**src/rtl/decode_stage.sv**
```systemverilog
// ProtoCore decode stage: registered control bundle with valid/ready handshakes, flush and sticky halt.
// Optional load-use interlock and stall counter enabled by DECODE_LOAD_INTERLOCK_EN.
module decode_stage #(
  parameter int DATA_W     = 8,
  parameter int REG_ADDR_W = 4
) (
  input  logic                                   clk,
  input  logic                                   rst,
  input  logic                                   in_valid,
  output logic                                   in_ready,
  input  logic [4+3*REG_ADDR_W+DATA_W-1:0]       instruction,
  input  logic                                   flush,
  output logic                                   out_valid,
  input  logic                                   out_ready,
  output logic                                   write_alu,
  output logic                                   write_en,
  output logic                                   ram_write_en,
  output logic                                   imm_flag,
  output logic                                   is_load,
  output logic                                   is_jump,
  output logic                                   is_beq,
  output logic                                   is_bne,
  output logic                                   halt,
  output logic [2:0]                             alu_opcode,
  output logic [DATA_W-1:0]                      imm_value,
  output logic [REG_ADDR_W-1:0]                  ra_addr,
  output logic [REG_ADDR_W-1:0]                  rb_addr,
  output logic [REG_ADDR_W-1:0]                  write_addr,
  output logic                                   halted,
  output logic [15:0]                            stall_cnt
);
  localparam int INSTR_W = 4 + 3*REG_ADDR_W + DATA_W;

  typedef enum logic {RUN, HALTED} state_t;
  state_t state_reg;

  logic [3:0]            op;
  logic [REG_ADDR_W-1:0] f_ra, f_rb, f_rd;
  logic [DATA_W-1:0]     f_data;

  assign op     = instruction[INSTR_W-1 -: 4];
  assign f_ra   = instruction[DATA_W+2*REG_ADDR_W +: REG_ADDR_W];
  assign f_rb   = instruction[DATA_W+REG_ADDR_W +: REG_ADDR_W];
  assign f_rd   = instruction[DATA_W +: REG_ADDR_W];
  assign f_data = instruction[DATA_W-1:0];

  logic                  d_write_alu, d_write_en, d_ram_write_en, d_imm_flag;
  logic                  d_is_load, d_is_jump, d_is_beq, d_is_bne, d_halt;
  logic [2:0]            d_alu_opcode;
  logic [DATA_W-1:0]     d_imm_value;
  logic [REG_ADDR_W-1:0] d_ra, d_rb, d_wa;

  always_comb begin
    d_write_alu    = 1'b0;
    d_write_en     = 1'b0;
    d_ram_write_en = 1'b0;
    d_imm_flag     = 1'b0;
    d_is_load      = 1'b0;
    d_is_jump      = 1'b0;
    d_is_beq       = 1'b0;
    d_is_bne       = 1'b0;
    d_halt         = 1'b0;
    d_alu_opcode   = 3'd0;
    d_imm_value    = '0;
    d_ra           = '0;
    d_rb           = '0;
    d_wa           = '0;
    case (op)
      4'h0, 4'h1, 4'h2, 4'h3, 4'h4: begin
        d_write_alu  = 1'b1;
        d_write_en   = 1'b1;
        d_alu_opcode = op[2:0];
        d_ra         = f_ra;
        d_rb         = f_rb;
        d_wa         = f_rd;
      end
      4'h5, 4'h6, 4'h7: begin
        d_write_alu  = 1'b1;
        d_write_en   = 1'b1;
        d_alu_opcode = op[2:0];
        d_ra         = f_ra;
        d_wa         = f_rd;
      end
      4'h8, 4'h9: begin
        // immediate ALU ops take their destination from the rb field
        d_write_alu  = 1'b1;
        d_write_en   = 1'b1;
        d_imm_flag   = 1'b1;
        d_alu_opcode = {2'b00, op[0]};
        d_ra         = f_ra;
        d_wa         = f_rb;
        d_imm_value  = f_data;
      end
      4'hA: begin
        d_write_en  = 1'b1;
        d_is_load   = 1'b1;
        d_imm_flag  = 1'b1;
        d_ra        = f_ra;
        d_wa        = f_rd;
        d_imm_value = f_data;
      end
      4'hB: begin
        d_ram_write_en = 1'b1;
        d_imm_flag     = 1'b1;
        d_ra           = f_ra;
        d_rb           = f_rb;
        d_imm_value    = f_data;
      end
      4'hC, 4'hD: begin
        d_is_beq     = (op == 4'hC);
        d_is_bne     = (op == 4'hD);
        d_alu_opcode = 3'd1;
        d_ra         = f_ra;
        d_rb         = f_rb;
        d_imm_value  = f_data;
      end
      4'hE: begin
        d_is_jump   = 1'b1;
        d_ra        = f_ra;
        d_imm_value = f_data;
      end
      default: begin
        d_halt      = 1'b1;
        d_imm_value = f_data;
      end
    endcase
  end

  logic hazard, accept;

`ifdef DECODE_LOAD_INTERLOCK_EN
  logic reads_ra, reads_rb;
  assign reads_ra = (op != 4'hF);
  assign reads_rb = (op <= 4'h4) || (op == 4'hB) || (op == 4'hC) || (op == 4'hD);
  assign hazard   = in_valid && out_valid && is_load &&
                    ((reads_ra && (f_ra == write_addr)) || (reads_rb && (f_rb == write_addr)));
`else
  assign hazard = 1'b0;
`endif

  assign in_ready = !flush && (state_reg == RUN) && !hazard && (!out_valid || out_ready);
  assign accept   = in_valid && in_ready;
  assign halted   = (state_reg == HALTED);

  always_ff @(posedge clk) begin
    if (rst) begin
      state_reg    <= RUN;
      out_valid    <= 1'b0;
      write_alu    <= 1'b0;
      write_en     <= 1'b0;
      ram_write_en <= 1'b0;
      imm_flag     <= 1'b0;
      is_load      <= 1'b0;
      is_jump      <= 1'b0;
      is_beq       <= 1'b0;
      is_bne       <= 1'b0;
      halt         <= 1'b0;
      alu_opcode   <= 3'd0;
      imm_value    <= '0;
      ra_addr      <= '0;
      rb_addr      <= '0;
      write_addr   <= '0;
    end else if (flush) begin
      out_valid <= 1'b0;
      state_reg <= RUN;
    end else if (accept) begin
      out_valid    <= 1'b1;
      write_alu    <= d_write_alu;
      write_en     <= d_write_en;
      ram_write_en <= d_ram_write_en;
      imm_flag     <= d_imm_flag;
      is_load      <= d_is_load;
      is_jump      <= d_is_jump;
      is_beq       <= d_is_beq;
      is_bne       <= d_is_bne;
      halt         <= d_halt;
      alu_opcode   <= d_alu_opcode;
      imm_value    <= d_imm_value;
      ra_addr      <= d_ra;
      rb_addr      <= d_rb;
      write_addr   <= d_wa;
      if (d_halt) state_reg <= HALTED;
    end else if (out_valid && out_ready) begin
      out_valid <= 1'b0;
    end
  end

`ifdef DECODE_LOAD_INTERLOCK_EN
  always_ff @(posedge clk) begin
    if (rst) begin
      stall_cnt <= 16'd0;
    end else if (hazard && (state_reg == RUN) && !flush && (stall_cnt != 16'hFFFF)) begin
      stall_cnt <= stall_cnt + 16'd1;
    end
  end
`else
  assign stall_cnt = 16'd0;
`endif

endmodule
```
**config.mk**
```make
export PLATFORM = ihp-sg13g2
export DESIGN_NAME = decode_stage
export DESIGN_NICKNAME = d
export VERILOG_FILES = /design/src/rtl/decode_stage.sv
export SDC_FILE = /design/constraint.sdc
export NUM_CORES = 1
export LEC_CHECK = 0
export ABC_AREA = 0
export BUFFER_PORTS_ARGS = -buffer_cell sg13g2_buf_4
export CORE_ASPECT_RATIO = 1.75
export CORE_MARGIN = 24
export CORE_UTILIZATION = 27
export DETAILED_ROUTE_END_ITERATION = 8
export PLACE_DENSITY_LB_ADDON = 0.08
export SLEW_MARGIN = 0
export SYNTH_ARGS = -nofsm -noshare
export SYNTH_HDL_FRONTEND = slang
export SYNTH_SLANG_ARGS = --single-unit
export TNS_END_PERCENT = 30
```
**constraint.sdc**
```tcl
create_clock -name clk -period 1.7 [get_ports clk]
set_input_delay 0.085 -clock clk [delete_from_list [all_inputs] [get_ports clk]]
set_output_delay 0.085 -clock clk [all_outputs]
set_load 0.03 [all_outputs]
```
-- Word-level counts from Yosys, hierarchy flattened
Cells that the tools add are included.
- flip-flop bits (word level): 34
- bits of input ports: 29
- output and inout bits: 51
- word-level logic and storage cells: 70
- equality and inequality tests: 14
- mux-type cells: 16
- bitwise operators: 3
- reduce and logical (&&, ||, !) cells: 21
- operator list (operator ; number):
    $eq A4 B4 Y1 const B ; 7
    $eq A4 B3 Y1 const B ; 4
    $reduce_or A8 Y1 ; 2
    $reduce_or A15 Y1 ; 1
    $mux W1 ; 11
    $reduce_or A11 Y1 ; 1
    $reduce_or A10 Y1 ; 1
    $pmux W3 S3 ; 1
    $reduce_or A9 Y1 ; 1
    $eq A4 B2 Y1 const B ; 2
    $mux W4 ; 2
    $mux W8 ; 1
    $pmux W4 S2 ; 1
    $reduce_or A2 Y1 ; 3
    $eq A4 B1 Y1 const B ; 1
    $logic_and A1 B1 Y1 ; 4
    $logic_not A4 Y1 ; 1
    $reduce_and A2 Y1 ; 2
    $reduce_or A4 Y1 ; 1
    $not A1 Y1 ; 3
    $logic_not A1 Y1 ; 2
    $reduce_bool A2 Y1 ; 1
    $logic_or A1 B1 Y1 ; 1

-- Longest topological paths before layout
Gate-level depths: netlist of run 1.
- depth in word-level cells: 5
- mapped depth: 6
- depth with buffers taken out: 4

-- Worst setup path before layout of run 1
No wires, ideal clock.
- kind: reg2reg
- start: register out_valid
- end: register write_addr[1]
- setup time: 130 ps
- arrival: 844 ps
- required time: 1570 ps
- slack: 726 ps
- cell stages (with the launch flop): 7
- buffers on the path: 2
- period minus slack after synthesis: 974 ps
- cell sequence: dfrbpq_1 -> nor2b_2 -> or4_1 -> buf_2 -> buf_4 -> a221oi_1 -> nor3_1
- longest elaborated chain between the ends: 5
- RTL lines (item ; line ; RTL):
    start, declared ; 13 ; output logic out_valid,
    start signal, assigned ; 148 ; out_valid <= 1'b0;
    start signal, assigned ; 164 ; out_valid <= 1'b0;
    start signal, assigned ; 167 ; out_valid <= 1'b1;
    $logic_not A1 Y1 ; 141 ; assign in_ready = !flush && (state_reg == RUN) && !hazard && (!out_valid || out_ready);
    $logic_or A1 B1 Y1 ; 141 ;
    $logic_and A1 B1 Y1 ; 141 ;
    $logic_and A1 B1 Y1 ; 142 ; assign accept = in_valid && in_ready;
    $reduce_and A2 Y1 (no source line) ; -- ;
    end signal, assigned ; 181 ; write_addr <= d_wa;
    end, declared ; 28 ; output logic [REG_ADDR_W-1:0] write_addr,
No other way between the ends.
A chain may end at the register's enable or synchronous reset.

-- Worst setup path after layout of run 1
- start: register out_valid
- end: register alu_opcode[1]
- longest elaborated chain between the ends: 5
- RTL lines (item ; line ; RTL):
    $logic_not A1 Y1 ; 141 ;
    $logic_or A1 B1 Y1 ; 141 ;
    $logic_and A1 B1 Y1 ; 141 ;
    $logic_and A1 B1 Y1 ; 142 ;
    $reduce_and A2 Y1 (no source line) ; -- ;
    end signal, assigned ; 177 ; alu_opcode <= d_alu_opcode;
    end, declared ; 24 ; output logic [2:0] alu_opcode,
No other way between the ends.

==> results of run 1 <==
per-stage QoR:
stage               instance area, um2  setup slack (ps)
global route                      4355             363.5
detailed placement                4191             472.1
floorplan                         3391             725.6
finish                            4355             500.0
CTS                               4355             458.6
global placement                  4191             523.0
final timing paths:
check / startpoint / endpoint / slack [ps]
worst max-delay path: out_valid / alu_opcode[1] / 500
worst min-delay path: instruction[7] / imm_value[7] / 30
worst max register to register: out_valid / alu_opcode[1] / 500
worst min register to register: alu_opcode[1] / alu_opcode[1] / 300
registers in the layout, indices dropped and copies added, names as in the netlist:
register / cells
alu_opcode: 3
halt: 1
halted: 1
imm_flag: 1
imm_value: 8
is_beq: 1
is_bne: 1
is_jump: 1
is_load: 1
out_valid: 1
ra_addr: 4
ram_write_en: 1
rb_addr: 4
write_addr: 4
write_alu: 1
write_en: 1
layout make-up:
type / count / area, um2
inverters: 5 / 27.22
fillers: 717 / 6554
tie cells: 50 / 362.9
repair buffers: 80 / 1038
flip-flops and latches: 34 / 1666
clock inverters: 6 / 32.66
clock buffers: 9 / 130.6
multi-input cells: 118 / 1098
cells by family (layout without fill, tap and decap cells):
group	count (synthesis)	count (layout)	share of synthesized area [%]
and+or+nand+nor	80	80	23.97
AOI/OAI and AO/OA	38	38	12.10
buffers and inverters	35	100	8.706
DFF	34	34	54.74
other	2	50	0.4770
layout by cell type (no fill, tap or decap), drive strengths merged:
cell     n
nand2b   1
nand2   26
nand3b   8
nor3     8
nor2    10
o21ai    7
nor2b    2
and2     1
nand3   15
inv     11
a221oi   4
a21oi   26
tiehi   34
or2      3
nand4    2
or4      3
tielo   16
dfrbpq  34
a22oi    1
nor4     1
buf     89
layer usage:
layer   share of wire (%)  vias to the layer above
Metal3                 44                       12
Metal4                1.1                        0
Metal1                  -                      834
Metal2                 55                      660
Metal5                  0                        -
worst register-to-register path, stage delays in order (launching register included):
cell and delay, ps:
dfrbpq_1 180, nor2b_2 100, nor4_2 300, buf_1 260, nand3_1 140, a21oi_1 90
power breakdown:
group / internal, mW / total (mW) / switching (mW)
registers: 1.11 / 1.12 / 0.00926
clock network: 0.205 / 0.417 / 0.212
logic: 0.0831 / 0.208 / 0.125
==> metrics.cfg, run 1 <==
[grt]
grt_pass1_wl_um = 11860
use_metal2_pct = 12.53
overflow = 0
antenna_found_initial = 0
use_metal3_pct = 7.045
use_metal4_pct = 0
grt.busiest_layer = Metal2
grt_start_max_net_pins = 9
grt_use_total_pct = 4.761
grt_pass1_vias = 1607

[yosys]
synth_most_common_cell = dfrbpq_1
ys_top_cells_by_area = dfrbpq_1 (55%), a21oi_1 (7.8%), nand2_1 (6.2%)
synth-seq-cells = 34
synthTopCellsByCount = dfrbpq_1 (34), a21oi_1 (26), nand2_1 (26), buf_1 (22), nand3_1 (15)
yosys.area.top_type = dfrbpq_1
seq_area_frac_synth_pct = 54.74
ys_warn_count = 1
ys.flop_type = dfrbpq_1
postSynthCellCount = 189
syn_area_um2 = 3043
synth_top_area_share_pct = 54.74
yosys.cell_types.count = 23
syn_avg_cell_area_um2 = 16.10

[power]
vdd_ir_drop_max_uv = 2696
powerDensity_nw_per_um2 = 401.3
p_leak_nw = 429.8
power.total_mw = 1.747

[sta]
setup_viol_count_final = 0
slew_headroom_pct = 85.07
fin_crit_ps = 1200
slew_violations = 0
drv_fanout = 0
timing.fmax_mhz = 833.4
fin_crit_sh_pct = 70.59
tightest_slew_ps = 374.4
tns_ps = 0
rsz0062_at_grt = false
timing.hold.ws_ps = 31.96
fin_skew_ps = 4.521
timing_hold_violations_final = 0

[clocking]
htree_levels = 3
path_clk_slew_ps = 50
cts_sinks = 34
clockBufferDepth = 2
ctsResizeCount = 0
cts_setup_buffers = 0
cts_root_buffer = buf_4
clk_latency_ps = 230
cts_buffers = 9
ctsHoldBuffers = 0
cts_tree = built

[setup_path]
path_max_fanout = 8
max_stage_delay_ps = 300
cp-end-kind = flop
ff2ff_path_depth = 5
path_cells = nor2b_2 > nor4_2 > buf_1 > nand3_1 > a21oi_1
worstPathRequired_ps = 1800
crit_buf_inv = 1
worstPathArrival_ps = 1300
crit_path_start_kind = flop
slowest_stage = nor4_2
path_depth = 5
critical_path.top_delay_family = simple AND/OR/NAND/NOR gates
crit_type = flop to flop

[cells_and_area]
n_antenna_cell = 0
utilization_pct = 39.92
syn2layout_area_growth_pct = 43.11
fin_nets = 327
final_cell_count_no_fill = 302
drive_gt1_share_pct = 24.83

[floorplan]
core_um2 = 10910
dieArea_um2 = 24170
rows = 36
fp.dieH_um = 188.4
ios = 80
tap_cells = 0
fp.dieW_um = 128.2
start_util_pct = 27.89

[drt]
wl_metal4_um = 85
wire_per_inst_um = 26.60
viasPerCell = 4.987
via_count = 1506
wl_metal3_um = 3541
drt_wl_total_um = 8033
ant_nets = 0
drc = 0
wl_metal2_um = 4406
firstDrtPassIters = 4
drtIter0Drc = 59

[job]
max_cap_violations = 0

[placed_design]
place_inst = 287
port_buffers = 63
gp_congestion = 0.4898
hpwl_um = 6483

[run_status]
status = completed

[hold_path]
hold_path.class = input pin to flop
hold_depth = 3

(Power assumes the default switching activity.)
==> run 2: changes to the inputs <==
==> constraint.sdc (replaced) <==
create_clock -name clk -period 1.25 [get_ports clk]
set_input_delay 0.0625 -clock clk [delete_from_list [all_inputs] [get_ports clk]]
set_output_delay 0.0625 -clock clk [all_outputs]
set_load 0.03 [all_outputs]
==> run 2 against run 1 <==
  * First-iteration DRC count shrank 8.5%
  * Largest cell class unchanged
  * Critical endpoint is now write_addr[1]
  * Routed wire length grew 2.2%
  * Highest routed layer unchanged
  * Worst setup slack lost 330 ps
  * Fmax grew 11%
==> metrics.cfg, run 2 (synthesis gave the netlist of run 1 again) <==
[run_status]
status = completed

[drt]
drt_wl_total_um = 8208  ; +2.2%
drc = 0  ; unchanged
drtIter0Drc = 54  ; -8.5%
viasPerCell = 4.997  ; +0.20%
ant_nets = 0  ; unchanged
firstDrtPassIters = 4  ; unchanged
wire_per_inst_um = 26.39  ; -0.78%
via_count = 1554  ; +3.2%

[clocking]
clk_latency_ps = 230  ; about the same
ctsResizeCount = 0  ; unchanged
cts_tree = built
cts_setup_buffers = 0  ; unchanged
ctsHoldBuffers = 5  ; +5
cts_sinks = 34  ; unchanged
clockBufferDepth = 2  ; unchanged
cts_buffers = 9  ; unchanged
path_clk_slew_ps = 40  ; about the same
cts_root_buffer = buf_4
htree_levels = 3  ; unchanged

[power]
powerDensity_nw_per_um2 = 531.4  ; +32%
p_leak_nw = 421.9  ; -1.8%
vdd_ir_drop_max_uv = 2541  ; -5.8%

[grt]
grt.busiest_layer = Metal2
overflow = 0  ; unchanged
use_metal4_pct = 0  ; unchanged
use_metal2_pct = 12.44  ; -0.094 points
grt_pass1_vias = 1708  ; +6.3%
use_metal3_pct = 7.841  ; +0.80 points
antenna_found_initial = 0  ; unchanged
grt_pass1_wl_um = 12310  ; +3.8%
grt_start_max_net_pins = 9  ; unchanged
grt_use_total_pct = 4.962  ; +0.20 points

[sta]
tightest_slew_ps = 261.1  ; -113.3 ps
slew_violations = 0  ; unchanged
slew_headroom_pct = 89.59  ; +4.5 points
timing_hold_violations_final = 0  ; unchanged
fin_crit_ps = 1080  ; -120.3 ps
tns_ps = 0  ; unchanged
fin_crit_sh_pct = 86.37  ; +16 points
fin_skew_ps = 5.455  ; +0.9337 ps
drv_fanout = 0  ; unchanged
timing.hold.ws_ps = 13.78  ; -18.18 ps
setup_viol_count_final = 0  ; unchanged
rsz0062_at_grt = false
timing.fmax_mhz = 926.2  ; +11%

[cells_and_area]
largest-register = imm_value
final_cell_count_no_fill = 311  ; +3.0%
n_antenna_cell = 0  ; unchanged
fillers = 713  ; -0.56%
drive_gt1_share_pct = 24.76  ; -0.076 points
utilization_pct = 41.27  ; +1.3 points
syn2layout_area_growth_pct = 47.94
mostFrequentLayoutCells = buf_4 (72), dfrbpq_1 (34), tiehi (34)
final_cell_area_um2 = 4502  ; +3.4%
largest_reg_flops = 8  ; unchanged
fin_nets = 336  ; +2.8%
layout_commonest_cell = buf_4

[setup_path]
r2r-start = out_valid
crit_path_start_kind = flop
cp-end-kind = flop
ff2ff_path_depth = 6  ; +1
worstPathRequired_ps = 1360  ; -440 ps
rr_endpoint = write_addr[1]
worstPathArrival_ps = 1190  ; -110 ps
crit_type = flop to flop
path_max_fanout = 7  ; -1
r2r_setup_slack_ps = 170  ; -330 ps

[placed_design]
place_area_um2 = 4224  ; +0.78%
place_inst = 289  ; +0.70%
hpwl_um = 6720  ; +3.7%
gp_congestion = 0.4930  ; +0.65%
port_buffers = 63  ; unchanged

[hold_path]
hold_path.class = input pin to flop
whs_endpoint = imm_value[3]
worstHoldStart = instruction[3]
hold_depth = 3  ; unchanged

[floorplan]
core_um2 = 10910  ; unchanged
tap_cells = 0  ; unchanged
ios = 80  ; unchanged
rows = 36  ; unchanged
fp.dieW_um = 128.2  ; unchanged
start_util_pct = 27.89  ; unchanged
fp.dieH_um = 188.4  ; unchanged
dieArea_um2 = 24170  ; unchanged

[job]
max_cap_violations = 0  ; unchanged

[run 2: cell count changes in the layout (fill, tap and decap cells not counted)]
cell           change
buf_2              +1
buf_8              +1
dlygate4sd3_1      +7
[run 2: worst max path at each step]
| stage | start | end | slack (ps) |
|---|---|---|---|
| finish | out_valid | write_addr[1] | 170 |
| detailed placement | halted | write_addr[1] | 190 |
| floorplan | out_valid | write_addr[1] | 280 |
| global route | out_valid | rb_addr[3] | 60 |
| global placement | halted | write_addr[1] | 200 |
| CTS | out_valid | write_addr[1] | 170 |
[run 2: metrics by stage]
stage | worst slack [ps] | total power [mW]
6_report | 170.3 | 2.392
5_1_grt | 62.23 | 2.495
4_1_cts | 171.3 | 2.411
3_5_place_dp | 190.7 | 1.836
3_3_place_gp | 198.6 | 1.837
2_1_floorplan | 275.6 | 1.708
[run 2: cell type report]
class                      count  area, um2  area share [%]
sequential                    34       1666           37.00
clock buffer                   9      130.6           2.902
inverter                       5      27.22          0.6046
multi-input combinational    118       1098           24.39
timing repair buffer          89       1185           26.32
tie                           50      362.9           8.061
clock inverter                 6      32.66          0.7255
[run 2: layer usage]
layer	wire, um	up-vias
Metal1	-	849
Metal2	4481	699
Metal3	3697	6
Metal4	30	0
Metal5	0	-
[run 2: critical path, cell delays in order, from the launching register on]
cell,delay [ps]
dfrbpq_1,190
nor2b_2,100
or4_1,230
buf_8,110
buf_1,120
a221oi_1,130
nor3_1,70
[run 2: power breakdown]
| group | total (mW) | switching [mW] | internal, mW |
|---|---|---|---|
| clock network | 0.560 | 0.282 | 0.278 |
| registers | 1.53 | 0.0132 | 1.51 |
| logic | 0.304 | 0.175 | 0.129 |
| total | 2.39 | 0.470 | 1.92 |
==> run 3: changes to the inputs <==
--- a/config.mk
+++ b/config.mk
@@ -12,6 +12,7 @@
 export CORE_UTILIZATION = 27
 export DETAILED_ROUTE_END_ITERATION = 8
 export PLACE_DENSITY_LB_ADDON = 0.08
+export SETUP_SLACK_MARGIN = 0.3
 export SLEW_MARGIN = 0
 export SYNTH_ARGS = -nofsm -noshare
 export SYNTH_HDL_FRONTEND = slang
==> run 3 against run 2 <==
  * Clock power shrank 1%
  * Sequential power about the same
  * Design area grew 3.8%
  * First-iteration DRC count is 67% higher
  * Utilization is 1.6 points higher
  * Via count shrank 2.6%
  * Critical path depth up 2
  * Hold slack lost 0.73 ps
  * Fmax grew 3.7%
  * Flip-flop and latch count stayed put
==> metrics.cfg, run 3 (synthesis gave the netlist of run 1 again) <==
[run_status]
status = completed

[sta]
timing_hold_violations_final = 0  ; unchanged
timing.hold.ws_ps = 13.05  ; -0.7311 ps
slew_headroom_pct = 90.68  ; +1.1 points
drv_fanout = 0  ; unchanged
fin_crit_sh_pct = 83.30  ; -3.1 points
tns_ps = 0  ; unchanged
rsz0062_at_grt = true
fin_skew_ps = 4.170  ; -1.285 ps
fin_crit_ps = 1041  ; -38.44 ps
setup_viol_count_final = 0  ; unchanged
tightest_slew_ps = 233.7  ; -27.34 ps
slew_violations = 0  ; unchanged
timing.fmax_mhz = 960.4  ; +3.7%

[floorplan]
start_util_pct = 27.89  ; unchanged
rows = 36  ; unchanged
ios = 80  ; unchanged
core_um2 = 10910  ; unchanged
dieArea_um2 = 24170  ; unchanged
fp.dieH_um = 188.4  ; unchanged
tap_cells = 0  ; unchanged
fp.dieW_um = 128.2  ; unchanged

[power]
vdd_ir_drop_max_uv = 5755  ; +130%
power.total_mw = 2.408  ; +0.68%
p_leak_nw = 414.6  ; -1.7%
powerDensity_nw_per_um2 = 515.3  ; -3.0%

[clocking]
clockBufferDepth = 2  ; unchanged
cts_root_buffer = buf_4
cts_tree = built
cts_sinks = 34  ; unchanged
cts_buffers = 9  ; unchanged
path_clk_slew_ps = 40  ; about the same
htree_levels = 3  ; unchanged
clk_latency_ps = 230  ; about the same

[hold_path]
hold_path.class = input pin to flop
worstHoldStart = instruction[6]

[grt]
grt_use_total_pct = 4.791  ; -0.17 points
overflow = 0  ; unchanged
grt_pass1_wl_um = 12030  ; -2.3%
antenna_found_initial = 0  ; unchanged
grt_pass1_vias = 1703  ; -0.29%
grt_start_max_net_pins = 9  ; unchanged

[setup_path]
critPathLaunch = out_valid
worstPathArrival_ps = 1140  ; -50 ps
crit_type = flop to flop
ff2ff_path_depth = 8  ; +2
path_max_fanout = 8  ; +1
r2r_setup_slack_ps = 210  ; +40 ps
cp-endpoint = imm_value[0]
r2r-start = out_valid
rr_endpoint = imm_value[0]
cp-end-kind = flop
worstPathRequired_ps = 1350  ; about the same
crit_path_start_kind = flop

[cells_and_area]
largest-register = imm_value
n_antenna_cell = 0  ; unchanged
fin_nets = 344  ; +2.4%
final_cell_area_um2 = 4674  ; +3.8%
drive_gt1_share_pct = 27.27  ; +2.5 points
layout_commonest_cell = buf_4
mostFrequentLayoutCells = buf_4 (73), tiehi (34), dfrbpq_1 (33)
syn2layout_area_growth_pct = 53.61
largest_reg_flops = 8  ; unchanged
utilization_pct = 42.85  ; +1.6 points

[drt]
ant_nets = 0  ; unchanged
viasPerCell = 4.743  ; -5.1%
firstDrtPassIters = 4  ; unchanged
wire_per_inst_um = 25.03  ; -5.2%
drtIter0Drc = 90  ; +67%
drt_wl_total_um = 7985  ; -2.7%
drc = 0  ; unchanged
via_count = 1513  ; -2.6%

[placed_design]
gp_congestion = 0.5268  ; +6.9%
hpwl_um = 6504  ; -3.2%
port_buffers = 63  ; unchanged
place_area_um2 = 4226  ; about the same

[job]
max_cap_violations = 0  ; unchanged

run 3: cell count changes in the layout (fill, tap and decap cells not counted), sizes merged:
cell / before / now
dlygate4sd3: 7 / 5
buf: 91 / 101
run 3: layout make-up:
class	count	area, um2
flip-flops and latches	34	1667
clock inverters	6	32.66
fillers	709	6234
inverters	5	27.22
repair buffers	97	1355
tie cells	50	362.9
multi-input cells	118	1098
clock buffers	9	130.6
run 3: worst max-delay path, cell delays in order, from the launching register on:
cell and delay, ps:
dfrbpq_2 190, nor2b_2 90, buf_1 70, nor4_2 130
buf_8 130, buf_8 80, buf_16 70, nand3_1 80
a21oi_1 90
run 3: what timing repair did:
| action | in CTS | in global routing |
|---|---|---|
| gates resized for setup | 9 | 7 |
| hold buffers | 0 | 5 |
| setup buffers | 8 | 1 |
| endpoints found under the setup margin | 29 | 35 |
| endpoints found under the hold margin | 0 | 5 |
| pin swaps | 15 | 12 |
run 3: metrics by stage:
stage,std cells,setup WS (ps)
detailed placement,290,145.9
floorplan,237,313.5
CTS,313,204.9
global placement,290,165.3
global route,319,152.0
finish,319,208.8
run 3: worst min path at each step:
stage | slack [ps] | cells past startpoint | to
final | 10 | 3 | imm_value[6]
after global routing | 0.08 | 3 | imm_value[1]
after CTS | 2 | 3 | ra_addr[2]
after detailed placement | 250 | 3 | ra_addr[0]
after global placement | 250 | 3 | ra_addr[0]
after floorplan | 180 | 2 | rb_addr[3]
run 3: where the power goes:
group | internal (mW) | switching [mW]
clock | 0.278 | 0.275
combinational | 0.150 | 0.177
sequential | 1.52 | 0.0128
run 3: layer usage:
| metal | vias up | wire, um | track usage [%] |
|---|---|---|---|
| Metal1 | 870 | - | - |
| Metal2 | 637 | 4289 | 11.71 |
| Metal3 | 6 | 3627 | 7.811 |
| Metal4 | 0 | 67 | 0 |
| Metal5 | - | 0 | 0 |
